**src/rtl/fir_mac_stream_if.sv**
```systemverilog
// fir_mac_stream_if
//   Bundles the sample stream, the coefficient write bus and the result
//   stream of fir_mac_stream. clk and rst_n are not part of the bundle.
//
//   Signals:
//     in_valid    sample strobe; the sample is taken on every edge where it is high
//     in_data     sample value (DATA_WIDTH, unsigned)
//     coef_wr_en  shadow-bank write enable
//     coef_addr   tap index for the shadow write
//     coef_data   coefficient value (COEF_WIDTH, unsigned)
//     coef_commit copy the whole shadow bank into the active bank
//     out_valid   one-cycle result strobe
//     out_data    filtered result (OUT_WIDTH)
//     sat_flag    result was clipped (only when the FIR_SAT_EN macro is defined)
//
//   Modports: master = sample/coefficient source, slave = filter engine.

interface fir_mac_stream_if #(
  parameter int DATA_WIDTH = 4,
  parameter int COEF_WIDTH = 4,
  parameter int TAPS       = 4,
  parameter int OUT_WIDTH  = 10
);
  localparam int AW = $clog2(TAPS);

  logic                  in_valid;
  logic [DATA_WIDTH-1:0] in_data;
  logic                  coef_wr_en;
  logic [AW-1:0]         coef_addr;
  logic [COEF_WIDTH-1:0] coef_data;
  logic                  coef_commit;
  logic                  out_valid;
  logic [OUT_WIDTH-1:0]  out_data;
  logic                  sat_flag;

  modport master (
    output in_valid, in_data, coef_wr_en, coef_addr, coef_data, coef_commit,
    input  out_valid, out_data, sat_flag
  );

  modport slave (
    input  in_valid, in_data, coef_wr_en, coef_addr, coef_data, coef_commit,
    output out_valid, out_data, sat_flag
  );
endinterface

```
**src/rtl/fir_mac_stream.sv**
```systemverilog
// fir_mac_stream
//   Streaming direct-form FIR: y = sum c[k] * x[n-k], unsigned operands.
//   The delay line shifts only on accepted samples, so idle cycles do not
//   age the data. Coefficients are written into a shadow bank and copied to
//   the active bank in a single edge by coef_commit. The multiply-accumulate
//   is a 2-stage registered pipeline: products one edge after acceptance,
//   sum one edge later, so out_valid rises after accept edge + 2.
//
//   Ports:
//     clk    clock, all state on the rising edge
//     rst_n  asynchronous active-low reset, clears every register
//     bus    fir_mac_stream_if.slave (sample stream, coefficient bus, result)
//
//   Optional feature (macro FIR_SAT_EN):
//     defined     - results above 2^OUT_WIDTH-1 clip to all ones, sat_flag=1
//     not defined - out_data is the low OUT_WIDTH bits of the sum, sat_flag=0

module fir_mac_stream #(
  parameter int DATA_WIDTH = 4,
  parameter int COEF_WIDTH = 4,
  parameter int TAPS       = 4,
  parameter int ACC_WIDTH  = DATA_WIDTH + COEF_WIDTH + $clog2(TAPS),
  parameter int OUT_WIDTH  = ACC_WIDTH
) (
  input logic             clk,
  input logic             rst_n,
  fir_mac_stream_if.slave bus
);
  localparam int AW = $clog2(TAPS);
  localparam int PW = DATA_WIDTH + COEF_WIDTH;

  // Per-tap views of the delay line and products, collected for the adder.
  logic [DATA_WIDTH-1:0] x_tap    [TAPS];
  logic [PW-1:0]         prod_tap [TAPS];

  // Valid pipe: v0 = sample in delay line, v1 = products ready, out = sum ready.
  logic                  v0_reg;
  logic                  v1_reg;
  logic                  out_valid_reg;
  logic [ACC_WIDTH-1:0]  sum_reg;
  logic [ACC_WIDTH-1:0]  sum_next;

  genvar gi;
  generate
    for (gi = 0; gi < TAPS; gi++) begin : g_tap
      // Each tap decodes its own address; indices >= TAPS match nothing.
      localparam logic [AW-1:0] TAP_ADDR = AW'(gi);

      logic [DATA_WIDTH-1:0] x_reg;
      logic [DATA_WIDTH-1:0] x_src;
      logic [COEF_WIDTH-1:0] shadow_reg;
      logic [COEF_WIDTH-1:0] active_reg;
      logic [PW-1:0]         prod_reg;

      if (gi == 0) begin : g_head
        assign x_src = bus.in_data;
      end else begin : g_body
        assign x_src = x_tap[gi-1];
      end

      always_ff @(posedge clk or negedge rst_n) begin
        if (!rst_n) begin
          x_reg      <= '0;
          shadow_reg <= '0;
          active_reg <= '0;
          prod_reg   <= '0;
        end else begin
          if (bus.in_valid) begin
            x_reg <= x_src;
          end
          if (bus.coef_wr_en && (bus.coef_addr == TAP_ADDR)) begin
            shadow_reg <= bus.coef_data;
          end
          // Commit samples the shadow value from before this edge, so a
          // write on the same edge lands in the shadow bank only.
          if (bus.coef_commit) begin
            active_reg <= shadow_reg;
          end
          // The product for a sample accepted at edge N is formed at N+1
          // with the active bank as it stands after edge N; a commit on the
          // accept edge therefore applies to that sample.
          if (v0_reg) begin
            prod_reg <= PW'(x_reg) * PW'(active_reg);
          end
        end
      end

      assign x_tap[gi]    = x_reg;
      assign prod_tap[gi] = prod_reg;
    end
  endgenerate

  // ACC_WIDTH carries $clog2(TAPS) guard bits, so this sum cannot overflow.
  always_comb begin
    sum_next = '0;
    for (int k = 0; k < TAPS; k++) begin
      sum_next = sum_next + ACC_WIDTH'(prod_tap[k]);
    end
  end

  always_ff @(posedge clk or negedge rst_n) begin
    if (!rst_n) begin
      v0_reg        <= 1'b0;
      v1_reg        <= 1'b0;
      out_valid_reg <= 1'b0;
      sum_reg       <= '0;
    end else begin
      v0_reg        <= bus.in_valid;
      v1_reg        <= v0_reg;
      out_valid_reg <= v1_reg;
      // The sum register only moves with a result, so out_data and sat_flag
      // hold their last value while out_valid is low.
      if (v1_reg) begin
        sum_reg <= sum_next;
      end
    end
  end

  assign bus.out_valid = out_valid_reg;

`ifdef FIR_SAT_EN
  logic over_range;

  generate
    if (OUT_WIDTH < ACC_WIDTH) begin : g_sat
      assign over_range = |sum_reg[ACC_WIDTH-1:OUT_WIDTH];
    end else begin : g_nosat
      assign over_range = 1'b0;
    end
  endgenerate

  assign bus.out_data = over_range ? {OUT_WIDTH{1'b1}} : sum_reg[OUT_WIDTH-1:0];
  assign bus.sat_flag = over_range;
`else
  assign bus.out_data = sum_reg[OUT_WIDTH-1:0];
  assign bus.sat_flag = 1'b0;
`endif

endmodule

```
**src/flat_wrapper.sv**
```systemverilog
// flat-port wrapper written by rule: the top's interface ports become plain ports
module fir_mac_stream_flat 
#(
  parameter int DATA_WIDTH = 4,
  parameter int COEF_WIDTH = 4,
  parameter int TAPS       = 4,
  parameter int ACC_WIDTH  = DATA_WIDTH + COEF_WIDTH + $clog2(TAPS),
  parameter int OUT_WIDTH  = ACC_WIDTH
)
  (clk, rst_n, bus_in_valid, bus_in_data, bus_coef_wr_en, bus_coef_addr, bus_coef_data, bus_coef_commit, bus_out_valid, bus_out_data, bus_sat_flag);
  fir_mac_stream_if #(.DATA_WIDTH(DATA_WIDTH), .COEF_WIDTH(COEF_WIDTH), .TAPS(TAPS), .OUT_WIDTH(OUT_WIDTH)) bus_i ();
  input logic clk;
  input logic rst_n;
  input wire logic [$bits(bus_i.in_valid)-1:0] bus_in_valid;
  input wire logic [$bits(bus_i.in_data)-1:0] bus_in_data;
  input wire logic [$bits(bus_i.coef_wr_en)-1:0] bus_coef_wr_en;
  input wire logic [$bits(bus_i.coef_addr)-1:0] bus_coef_addr;
  input wire logic [$bits(bus_i.coef_data)-1:0] bus_coef_data;
  input wire logic [$bits(bus_i.coef_commit)-1:0] bus_coef_commit;
  output wire logic [$bits(bus_i.out_valid)-1:0] bus_out_valid;
  output wire logic [$bits(bus_i.out_data)-1:0] bus_out_data;
  output wire logic [$bits(bus_i.sat_flag)-1:0] bus_sat_flag;
  assign bus_i.in_valid = bus_in_valid;
  assign bus_i.in_data = bus_in_data;
  assign bus_i.coef_wr_en = bus_coef_wr_en;
  assign bus_i.coef_addr = bus_coef_addr;
  assign bus_i.coef_data = bus_coef_data;
  assign bus_i.coef_commit = bus_coef_commit;
  assign bus_out_valid = bus_i.out_valid;
  assign bus_out_data = bus_i.out_data;
  assign bus_sat_flag = bus_i.sat_flag;
  fir_mac_stream #(.DATA_WIDTH(DATA_WIDTH), .COEF_WIDTH(COEF_WIDTH), .TAPS(TAPS), .ACC_WIDTH(ACC_WIDTH), .OUT_WIDTH(OUT_WIDTH)) u_core (.clk(clk), .rst_n(rst_n), .bus(bus_i));
endmodule
```
**config.mk**
```make
export PLATFORM = ihp-sg13g2
export DESIGN_NAME = fir_mac_stream_flat
export DESIGN_NICKNAME = d
export VERILOG_FILES = /design/src/rtl/fir_mac_stream_if.sv /design/src/rtl/fir_mac_stream.sv /design/src/flat_wrapper.sv
export SDC_FILE = /design/constraint.sdc
export NUM_CORES = 1
export LEC_CHECK = 0
export ABC_AREA = 1
export ABC_CLOCK_PERIOD_IN_PS = 1500
export BUFFER_PORTS_ARGS = -buffer_cell sg13g2_buf_2
export CORE_MARGIN = 20
export CORE_UTILIZATION = 30
export CTS_CLUSTER_SIZE = 5
export DETAILED_ROUTE_END_ITERATION = 7
export HOLD_SLACK_MARGIN = 0.03
export MAX_ROUTING_LAYER = Metal4
export SYNTH_ARGS = -nofsm -noshare
export SYNTH_HDL_FRONTEND = slang
export SYNTH_SLANG_ARGS = --single-unit
export TNS_END_PERCENT = 5
```
**constraint.sdc**
```tcl
create_clock -name clk -period 1.5 [get_ports clk]
set_input_delay 0.375 -clock clk [delete_from_list [all_inputs] [get_ports clk]]
set_output_delay 0.375 -clock clk [all_outputs]
set_load 0.01 [all_outputs]
```
==> results of run 1 <==
==> worst max-delay path: cells and delay by family (launching register included) <==
family | cells | cell delay (ns)
xor gates and xnor gates | 1 | 0.16
buffers and inverters | 2 | 0.19
DFF | 1 | 0.19
and+or+nand+nor | 22 | 1.14
==> Yosys cell counts (all sizes together) <==
| cell type | n | area share (%) |
|---|---|---|
| nand2 | 143 | 11 |
| dfrbpq | 93 | 44 |
| inv | 92 | 4.8 |
| xnor2 | 65 | 9.0 |
| a21oi | 57 | 5.0 |
| nor2 | 53 | 3.7 |
| o21ai | 52 | 4.5 |
| nand3 | 49 | 4.3 |
| xor2 | 34 | 4.7 |
| buf | 19 | 1.4 |
| nand2b | 17 | 1.5 |
| mux2 | 12 | 2.1 |
| nor2b | 11 | 0.95 |
| a22oi | 10 | 1.0 |
| and2 | 9 | 0.78 |
| a21o | 6 | 0.73 |
| nor3 | 6 | 0.52 |
| nand3b | 4 | 0.49 |
| and3 | 1 | 0.12 |
| tielo | 1 | 0.069 |
==> cells by family (layout without fill, tap and decap cells) <==
| logic type | after synthesis | count (layout) | share of synthesized area (%) |
|---|---|---|---|
| xor+xnor | 99 | 99 | 13.74 |
| other cells | 1 | 1 | 0.06941 |
| buf+inv | 111 | 339 | 6.195 |
| mux | 12 | 12 | 2.082 |
| simple gates | 293 | 293 | 23.06 |
| flops | 93 | 93 | 43.57 |
| compound gates | 125 | 125 | 11.28 |
==> power breakdown <==
group	total, mW	internal (mW)	switching (mW)
sequential	4.29	4.07	0.222
combinational	3.76	1.80	1.96
clock	2.45	1.69	0.762
==> timing repair <==
item,4_1_cts,5_1_grt
setup endpoints to repair,17,26
resized for setup,8,9
setup buffers,12,9
pin swaps,19,18
==> per-stage QoR <==
stage               hold slack [ns]  instances
floorplan                    0.1911        734
global placement             0.2775        910
detailed placement           0.2799        910
CTS                          0.2157        954
global route                 0.2290        962
finish                       0.2458        962
==> path summary, 6_finish.rpt <==
kind                                                     from  cells after the start  slack, ns                       endpoint
worst max-delay path              u_core.g_tap[1].prod_reg[2]                     25      -0.29         u_core.bus.out_data[8]
min in group asynchronous                               rst_n                      1       0.36         u_core.bus.out_data[6]
worst min-delay path                           bus_in_data[0]                      3       0.25       u_core.g_tap[0].x_reg[0]
worst min register to register  u_core.g_tap[1].shadow_reg[0]                      2       0.29  u_core.g_tap[1].active_reg[0]
worst max register to register    u_core.g_tap[1].prod_reg[2]                     25      -0.29         u_core.bus.out_data[8]
max in group asynchronous                               rst_n                      3       0.75    u_core.g_tap[3].prod_reg[4]
==> final cells by class <==
cell class / instances / area [um2] / area share [%]
Multi-Input combinational cell: 529 / 5329 / 41.22
Sequential cell: 93 / 4563 / 35.30
Timing Repair Buffer: 215 / 1669 / 12.91
Clock buffer: 29 / 836.4 / 6.470
Inverter: 92 / 506.2 / 3.916
Clock inverter: 3 / 16.33 / 0.1263
Tie cell: 1 / 7.258 / 0.05614
==> routing by layer <==
metal | up-vias | global-route usage [%] | wire length, um
Metal4 | 0 | 0 | 286
Metal1 | 2864 | - | -
Metal2 | 2112 | 11.38 | 9284
Metal5 | - | - | 0
Metal3 | 47 | 7.836 | 7840
==> run_results.csv, run 1 <==
group,metric,value,unit
critical_path,cp_slowest_cell,"dfrbpq_1",
floorplan,tapCellCount,0,
global_route,antenna_found_initial,0,
synth,ys_ff_latch,93,
synth,post_synth.cell_area_avg,14.25,um2
critical_path,crit_top_cell,"nand2_2",
floorplan,core,33790,um2
critical_path,cp-end-kind,"flop",
clock_network,cts_made_buffers,17,
critical_path,cp.required,1.68,ns
final_layout,diodes,0,
outcome,outcome,"finished with violations",
critical_path,start_kind,"flop",
clock_network,cts_sinks,93,
final_layout,fin_area,12930,um2
route,wl_per_cell,18.10,um
final_layout,fillCellCount,2167,
power_and_ir_drop,power.density,812.3,nW/um2
global_route,grt_pass1_wl,29100,um
critical_path,cp_slowest_stage_delay,0.19,ns
sta,fin_tns_setup,-2.184,ns
final_layout,mostFrequentLayoutCell,"buf_1",
global_route,grt_pass1_vias,5217,
clock_network,clk_pin_slew,0.03,ns
placement,gp_congestion,0.5928,
floorplan,ios,27,
placement,placed_area,11850,um2
placement,hpwl,14130,um
final_layout,fin_nets,964,
sta,fin_crit_sh,119.4,%
sta,fmax,558.2,MHz
sta,setup_viol_count_final,17,
route,drtIter0Drc,194,
critical_path,critPathArrivalTime,1.97,ns
sta,drv_fanout,1,
synth,synth_fp_nets,749,
sta,fin_ws,-0.2916,ns
clock_network,h-tree-depth,4,
floorplan,die_h,226.7,um
sta,slew_headroom,87.75,%
critical_path,worstSetupPathType,"reg2reg",
sta,skew,0.008048,ns
synth,yosys_warnings,1,
critical_path,path_max_fanout,4,
sta,rsz0062_at_grt,"yes",
power_and_ir_drop,peakVddDrop,11.82,mV
run,maxCapViolCount,0,
final_layout,largest_register_ffs,32,
sta,tightest_slew,0.3072,ns
hold_path,hold_path.class,"in2reg",
power_and_ir_drop,power,10.50,mW
clock_network,cts_tree,"built",
clock_network,hold_buffers,0,
placement,pre_cts_ws,-0.2541,ns
placement,port_buffers,25,
sta,finalMaxSlewViolations,0,
final_layout,mostFrequentLayoutCells,"buf_1 (189), nand2_1 (107), inv_1 (92)",
synth,synth_cell_types,25,
global_route,gr-total-overflow,0,
sta,finalHoldViolations,0,
global_route,grt.total_usage,6.529,%
synth,syn-instance-count,734,
final_layout,fin_util,38.26,%
route,ant_nets,0,
route,drcViolationCount,0,
floorplan,start_util,30.94,%
route,vias,5023,
final_layout,layout-drive-gt1-share,11.33,%
power_and_ir_drop,p_leak,1370,nW
global_route,grt_max_degree,17,
clock_network,clockBufferDepth,2,
route,dr.pass1.iters,4,
clock_network,root_buffer,"buf_8",
outcome,violations,"fanout limit, setup timing",
route,vias_per_cell,5.221,
synth,yosysSeqAreaShare,43.57,%
route,drt_wl_total,17410,um
floorplan,die_width,226.7,um
synth,synth_area,10460,um2
clock_network,clk_latency,0.30,ns
floorplan,dieArea,51390,um2
floorplan,rows,48,
final_layout,area_growth_syn_to_layout,23.63,%
sta,min_period,1.792,ns
No activity file was read; power rests on OpenSTA's default activity.
==> run 2, diff against run 1 <==
Settings changed: CORE_UTILIZATION 30 to 50, PLACE_DENSITY from default to 0.71.
==> run_results.csv, run 2 (same netlist as run 1, synthesis figures left out) <==
group,metric,value,unit
clock_network,cts_sinks,93,
critical_path,crit_path_cell_trace,"nor2_2 -> o21ai_1 -> nand2_2 -> nand2_2 -> nand2_2 -> buf_1 -> nand3_1 -> nand3_1 -> nand3_1 -> nand2_2 -> nand2_2 -> nand2_2 -> buf_1 -> buf_1 -> buf_1 -> buf_1 -> buf_1 -> buf_1 -> xnor2_1 -> a21oi_1",
route,dr.pass1.iters,4,
final_layout,mostFrequentLayoutCell,"buf_1",
critical_path,worstSetupPathType,"reg2reg",
floorplan,start_util,51.92,%
sta,min_period,1.809,ns
final_layout,layout.cells.non_filler,952,
route,vias_per_cell,5.412,
sta,rsz0062_at_grt,"yes",
global_route,gr-total-overflow,0,
hold_path,min_to,"u_core.bus.out_valid",
final_layout,fin_nets,955,
final_layout,area_growth_syn_to_layout,22.59,%
run,maxCapViolCount,0,
critical_path,cp-end-kind,"flop",
floorplan,tapCellCount,0,
sta,skew,0.009781,ns
critical_path,cp_slowest_cell,"dfrbpq_2",
critical_path,timing.rr.end,"u_core.bus.out_data[4]",
power_and_ir_drop,p_leak,537.0,nW
clock_network,clockBufferDepth,2,
placement,dp_cells,906,
placement,hpwl,14340,um
clock_network,clk_latency,0.30,ns
sta,setup_viol_count_final,18,
critical_path,reg2reg_depth,20,
clock_network,hold_buffers,0,
placement,port_buffers,25,
final_layout,mostFrequentLayoutCells,"buf_1 (181), nand2_1 (107), inv_1 (92)",
outcome,violations,"fanout limit, setup timing",
final_layout,largest_register_ffs,32,
power_and_ir_drop,power,10.48,mW
global_route,grt_pass1_wl,29470,um
global_route,grt_pass1_vias,5163,
outcome,outcome,"finished with violations",
sta,finalHoldViolations,0,
global_route,antenna_found_initial,0,
global_route,grt.total_usage,10.10,%
placement,placed_area,11800,um2
route,ant_nets,0,
critical_path,r2r_slack,-0.31,ns
sta,tightest_slew,0.2986,ns
sta,hold_slack,0.2487,ns
floorplan,die_width,184.6,um
floorplan,rows,37,
critical_path,critPathBufInv,7,
hold_path,whs_path_depth,0,
sta,drv_fanout,1,
sta,slew_headroom,88.09,%
floorplan,die_h,184.6,um
critical_path,path_max_fanout,4,
sta,fin_tns_setup,-2.363,ns
clock_network,cts_tree,"built",
global_route,grt_max_degree,17,
floorplan,ios,27,
route,drt_wl_total,17820,um
clock_network,root_buffer,"buf_8",
sta,fin_ws,-0.3091,ns
route,wl_per_cell,18.71,um
route,vias,5152,
critical_path,cp.required,1.68,ns
critical_path,critPathArrivalTime,1.99,ns
critical_path,reg2reg_from,"u_core.g_tap[0].prod_reg[1]",
floorplan,core,20140,um2
sta,finalMaxSlewViolations,0,
floorplan,dieArea,34080,um2
sta,fmax,552.8,MHz
critical_path,path_delay_family,"simple AND/OR/NAND/NOR gates",
clock_network,clk_pin_slew,0.03,ns
clock_network,h-tree-depth,4,
final_layout,layout-drive-gt1-share,11.24,%
route,drcViolationCount,0,
route,drtIter0Drc,207,
final_layout,fin_area,12820,um2
critical_path,cp_slowest_stage_delay,0.19,ns
critical_path,crit_top_cell,"buf_1",
sta,fin_crit_sh,120.6,%
clock_network,cts_made_buffers,17,
power_and_ir_drop,power.density,817.4,nW/um2
critical_path,start_kind,"flop",
placement,gp_congestion,0.5958,
power_and_ir_drop,peakVddDrop,16.66,mV
hold_path,holdCritStartpoint,"u_core.v1_reg",
hold_path,hold_path.class,"reg2reg",
final_layout,diodes,0,
run 2: cell type report:
| cell class | count | area (um2) |
|---|---|---|
| sequential | 93 | 4563 |
| timing repair buffer | 206 | 1566 |
| clock inverter | 3 | 16.33 |
| inverter | 92 | 506.2 |
| clock buffer | 28 | 829.2 |
| tie | 1 | 7.258 |
| fill | 1020 | 7321 |
| multi-input combinational | 529 | 5331 |
run 2: worst max path at each step:
stage | cells past startpoint | from | end
after global routing | 25 | u_core.g_tap[0].prod_reg[0] | u_core.bus.out_data[8]
after detailed placement | 23 | u_core.g_tap[1].prod_reg[1] | u_core.bus.out_data[8]
final | 20 | u_core.g_tap[0].prod_reg[1] | u_core.bus.out_data[4]
after CTS | 23 | u_core.g_tap[1].prod_reg[0] | u_core.bus.out_data[8]
after floorplan | 21 | u_core.g_tap[0].prod_reg[1] | u_core.bus.out_data[8]
after global placement | 23 | u_core.g_tap[1].prod_reg[1] | u_core.bus.out_data[8]
run 2: routing by layer:
layer	share of wire, %	track usage (%)	wire length, um	vias up
Metal3	39	10.56	6998	100
Metal5	0	-	0	-
Metal1	-	-	-	2842
Metal4	2.7	0	488	0
Metal2	58	19.62	10330	2210
run 2: stage by stage:
| stage | setup WS, ns | util, % |
|---|---|---|
| 3_5_place_dp | -0.3395 | 58.59 |
| 6_report | -0.3091 | 63.65 |
| 3_3_place_gp | -0.1703 | 58.59 |
| 4_1_cts | -0.2679 | 63.43 |
| 2_1_floorplan | -0.1036 | - |
| 5_1_grt | -0.4846 | 63.65 |
run 2: timing repair:
action / CTS / global route
setup buffers: 14 / 1
endpoints found under the setup margin: 17 / 23
pin swaps: 11 / 12
gates resized for setup: 7 / 10
run 2: report_power, final:
part	switching (mW)	internal [mW]
Clock	0.779	1.68
Combinational	1.97	1.74
Sequential	0.233	4.07
==> run 3, diff against run 2 <==
Settings changed: ABC_AREA 1 to default, PLACE_DENSITY 0.71 to 0.7, REMOVE_ABC_BUFFERS from default to 1.
==> run_results.csv, run 3 <==
group,metric,value,unit
route,drtIter0Drc,263,
synth,syn-instance-count,887,
global_route,grt_pass1_vias,6853,
sta,skew,0.006473,ns
floorplan,core,24620,um2
critical_path,cp_slowest_stage_delay,0.29,ns
run,maxCapViolCount,0,
route,vias_per_cell,5.762,
floorplan,die_width,199.4,um
synth,ys.flop_type,"dfrbpq_1",
synth,synth_top_cell_area_share,35.86,%
floorplan,ios,27,
clock_network,cts_tree,"built",
final_layout,fillCellCount,1310,
synth,synth.top_cells.by_count,"o21ai_1 (100), nand2_1 (94), dfrbpq_1 (93)",
sta,hold_slack,0.2338,ns
sta,min_period,2.062,ns
power_and_ir_drop,seqPwrFrac,34.7,%
global_route,use_metal2,20.32,%
placement,hpwl,18670,um
power_and_ir_drop,p_leak,659.3,nW
sta,rsz0062_at_grt,"yes",
sta,fin_ws,-0.5615,ns
final_layout,multi_input_area,7267,um2
sta,tightest_slew,0.3868,ns
critical_path,cp-end-kind,"flop",
outcome,outcome,"finished with violations",
clock_network,cts_sinks,93,
global_route,grt.metal3_usage,12.77,%
sta,finalMaxSlewViolations,0,
final_layout,diodes,0,
synth,post_synth.cell_area_avg,14.32,um2
critical_path,cp_slowest_cell,"or4_1",
clock_network,cts_made_buffers,17,
sta,drv_fanout,1,
clock_network,clockBufferDepth,2,
critical_path,critPathArrivalTime,2.22,ns
power_and_ir_drop,power.density,830.4,nW/um2
synth,synth.top_cells.by_area,"dfrbpq_1 (36%), mux2_1 (8.3%), o21ai_1 (7.1%), xnor2_1 (7.0%), nand2_1 (5.4%)",
clock_network,h-tree-depth,4,
sta,fmax,485.1,MHz
critical_path,crit_top_cell,"a221oi_1",
sta,fin_crit_sh,137.4,%
synth,synth_cell_types,39,
global_route,grt_pass1_wl,38930,um
clock_network,clk_latency,0.30,ns
global_route,top_usage_layer,"Metal2",
critical_path,worstSetupPathType,"reg2reg",
route,dr.pass1.iters,4,
outcome,violations,"fanout limit, setup timing",
sta,slew_headroom,84.57,%
power_and_ir_drop,p_switching,4.121,mW
final_layout,largest_register_ffs,32,
power_and_ir_drop,clkPwrFrac,18.0,%
route,drt_wl_total,23370,um
synth,synth_area_leader_cell,"dfrbpq_1",
critical_path,crit_path_cell_trace,"a22oi_1 -> buf_1 -> nor2_2 -> xnor2_1 -> buf_2 -> nor3_1 -> a221oi_1 -> a21oi_1 -> or4_1 -> buf_1 -> a221oi_1 -> nor3_1 -> a221oi_1 -> a221oi_1",
sta,finalHoldViolations,0,
power_and_ir_drop,power,12.90,mW
synth,ys_ff_latch,93,
final_layout,area_growth_syn_to_layout,22.32,%
clock_network,clk_pin_slew,0.03,ns
synth,synth_area,12700,um2
synth,synth_most_common_cell,"o21ai_1",
floorplan,tapCellCount,0,
sta,setup_viol_count_final,15,
final_layout,layout-drive-gt1-share,11.23,%
final_layout,fin_util,63.11,%
clock_network,hold_buffers,0,
route,wl_per_cell,20.02,um
clock_network,root_buffer,"buf_8",
placement,port_buffers,25,
final_layout,mostFrequentLayoutCells,"buf_1 (266), o21ai_1 (100), nand2_1 (93)",
route,drcViolationCount,0,
global_route,grt.total_usage,11.29,%
route,ant_nets,0,
final_layout,mostFrequentLayoutCell,"buf_1",
global_route,grt_max_degree,17,
synth,yosysSeqAreaShare,35.86,%
placement,gp_congestion,0.6134,
power_and_ir_drop,peakVddDrop,14.68,mV
route,vias,6724,
global_route,antenna_found_initial,0,
floorplan,die_h,199.4,um
floorplan,start_util,51.60,%
final_layout,layout.area.seq,4574,um2
hold_path,hold_path.class,"in2reg",
final_layout,fin_nets,1181,
power_and_ir_drop,swShare,31.94,%
critical_path,path_max_fanout,7,
critical_path,start_kind,"flop",
floorplan,rows,41,
floorplan,dieArea,39760,um2
power_and_ir_drop,combPwrFrac,47.3,%
global_route,grtUsagemetal4,0.3714,%
critical_path,cp.required,1.66,ns
synth,yosys_warnings,1,
power_and_ir_drop,internal_power,8.783,mW
global_route,gr-total-overflow,0,
[run 3: cell count changes after synthesis, sizes merged, moves of 10 or more]
cell	before	now
or2	0	18
nor4	0	10
o21ai	52	100
nand2	143	95
nand3	49	26
inv	92	39
nor3	6	31
a221oi	0	17
mux2	12	59
a22oi	10	21
and2	9	28
xor2	34	23
buf	19	80
[run 3: repair_timing]
item / CTS / global route
resized for setup: 28 / 13
cloned: 0 / 0
endpoints found under the hold margin: 0 / 0
pin swaps: 37 / 17
setup endpoints to repair: 18 / 21
setup buffers: 11 / 5
[run 3: power by group through the flow]
stage | clock [mW] | combinational, mW | sequential [mW]
finish | 2.33 | 6.10 | 4.47
global route | 2.47 | 6.73 | 4.53
CTS | 2.37 | 5.88 | 4.48
detailed placement | 0 | 5.63 | 4.49
global placement | 0 | 5.50 | 4.47
floorplan | 0 | 3.37 | 4.63
[run 3: critical path, delay by kind of cell (launching register included)]
kind            cells  cell delay (ns)
flops               1             0.19
compound gates      6             0.78
buf+inv             3             0.35
xor+xnor            1             0.16
simple gates        4             0.44
[run 3: area by class of cell]
cell class | count | share of cell area (%)
clock buffer | 17 | 4.822
inverter | 39 | 1.389
multi-input combinational | 674 | 46.76
tie | 1 | 0.04670
timing repair buffer | 340 | 17.44
sequential | 93 | 29.43
clock inverter | 3 | 0.1051
[run 3: cells by family (layout without fill, tap and decap cells)]
logic type | after synthesis | in the layout | share of synthesized area (%)
AOI/OAI and AO/OA | 206 | 206 | 16.12
xor gates and xnor gates | 84 | 84 | 9.598
buffers and inverters | 119 | 399 | 7.398
DFF | 93 | 93 | 35.86
muxes | 59 | 59 | 8.441
other | 1 | 1 | 0.05713
and+or+nand+nor | 325 | 325 | 22.52
[run 3: per-layer routing]
layer	vias up	wire, um
Metal1	3687	-
Metal2	2910	12650
Metal3	127	9935
Metal4	0	784
Metal5	-	0
[run 3: final timing paths]
kind	startpoint	to	slack, ns	cells after the start
setup / recovery	u_core.g_tap[0].prod_reg[1]	u_core.bus.out_data[7]	-0.56	14
hold / removal	bus_in_valid	u_core.v0_reg	0.23	1
setup reg to reg	u_core.g_tap[0].prod_reg[1]	u_core.bus.out_data[7]	-0.56	14
hold reg to reg	u_core.bus.out_data[9]	u_core.bus.out_data[9]	0.29	2
max in group asynchronous	rst_n	u_core.g_tap[2].x_reg[3]	0.71	3
min in group asynchronous	rst_n	u_core.g_tap[3].prod_reg[7]	0.34	1
[run 3: per-stage QoR]
step	cells	setup slack [ns]	instance area [um2]	setup TNS, ns
5_1_grt	1167	-0.6749	15540	-6.050
3_5_place_dp	1132	-0.5773	14490	-3.880
6_report	1167	-0.5615	15540	-3.409
3_3_place_gp	1132	-0.4821	14490	-3.355
2_1_floorplan	807	-0.6342	11980	-3.570
4_1_cts	1163	-0.4868	15460	-3.165
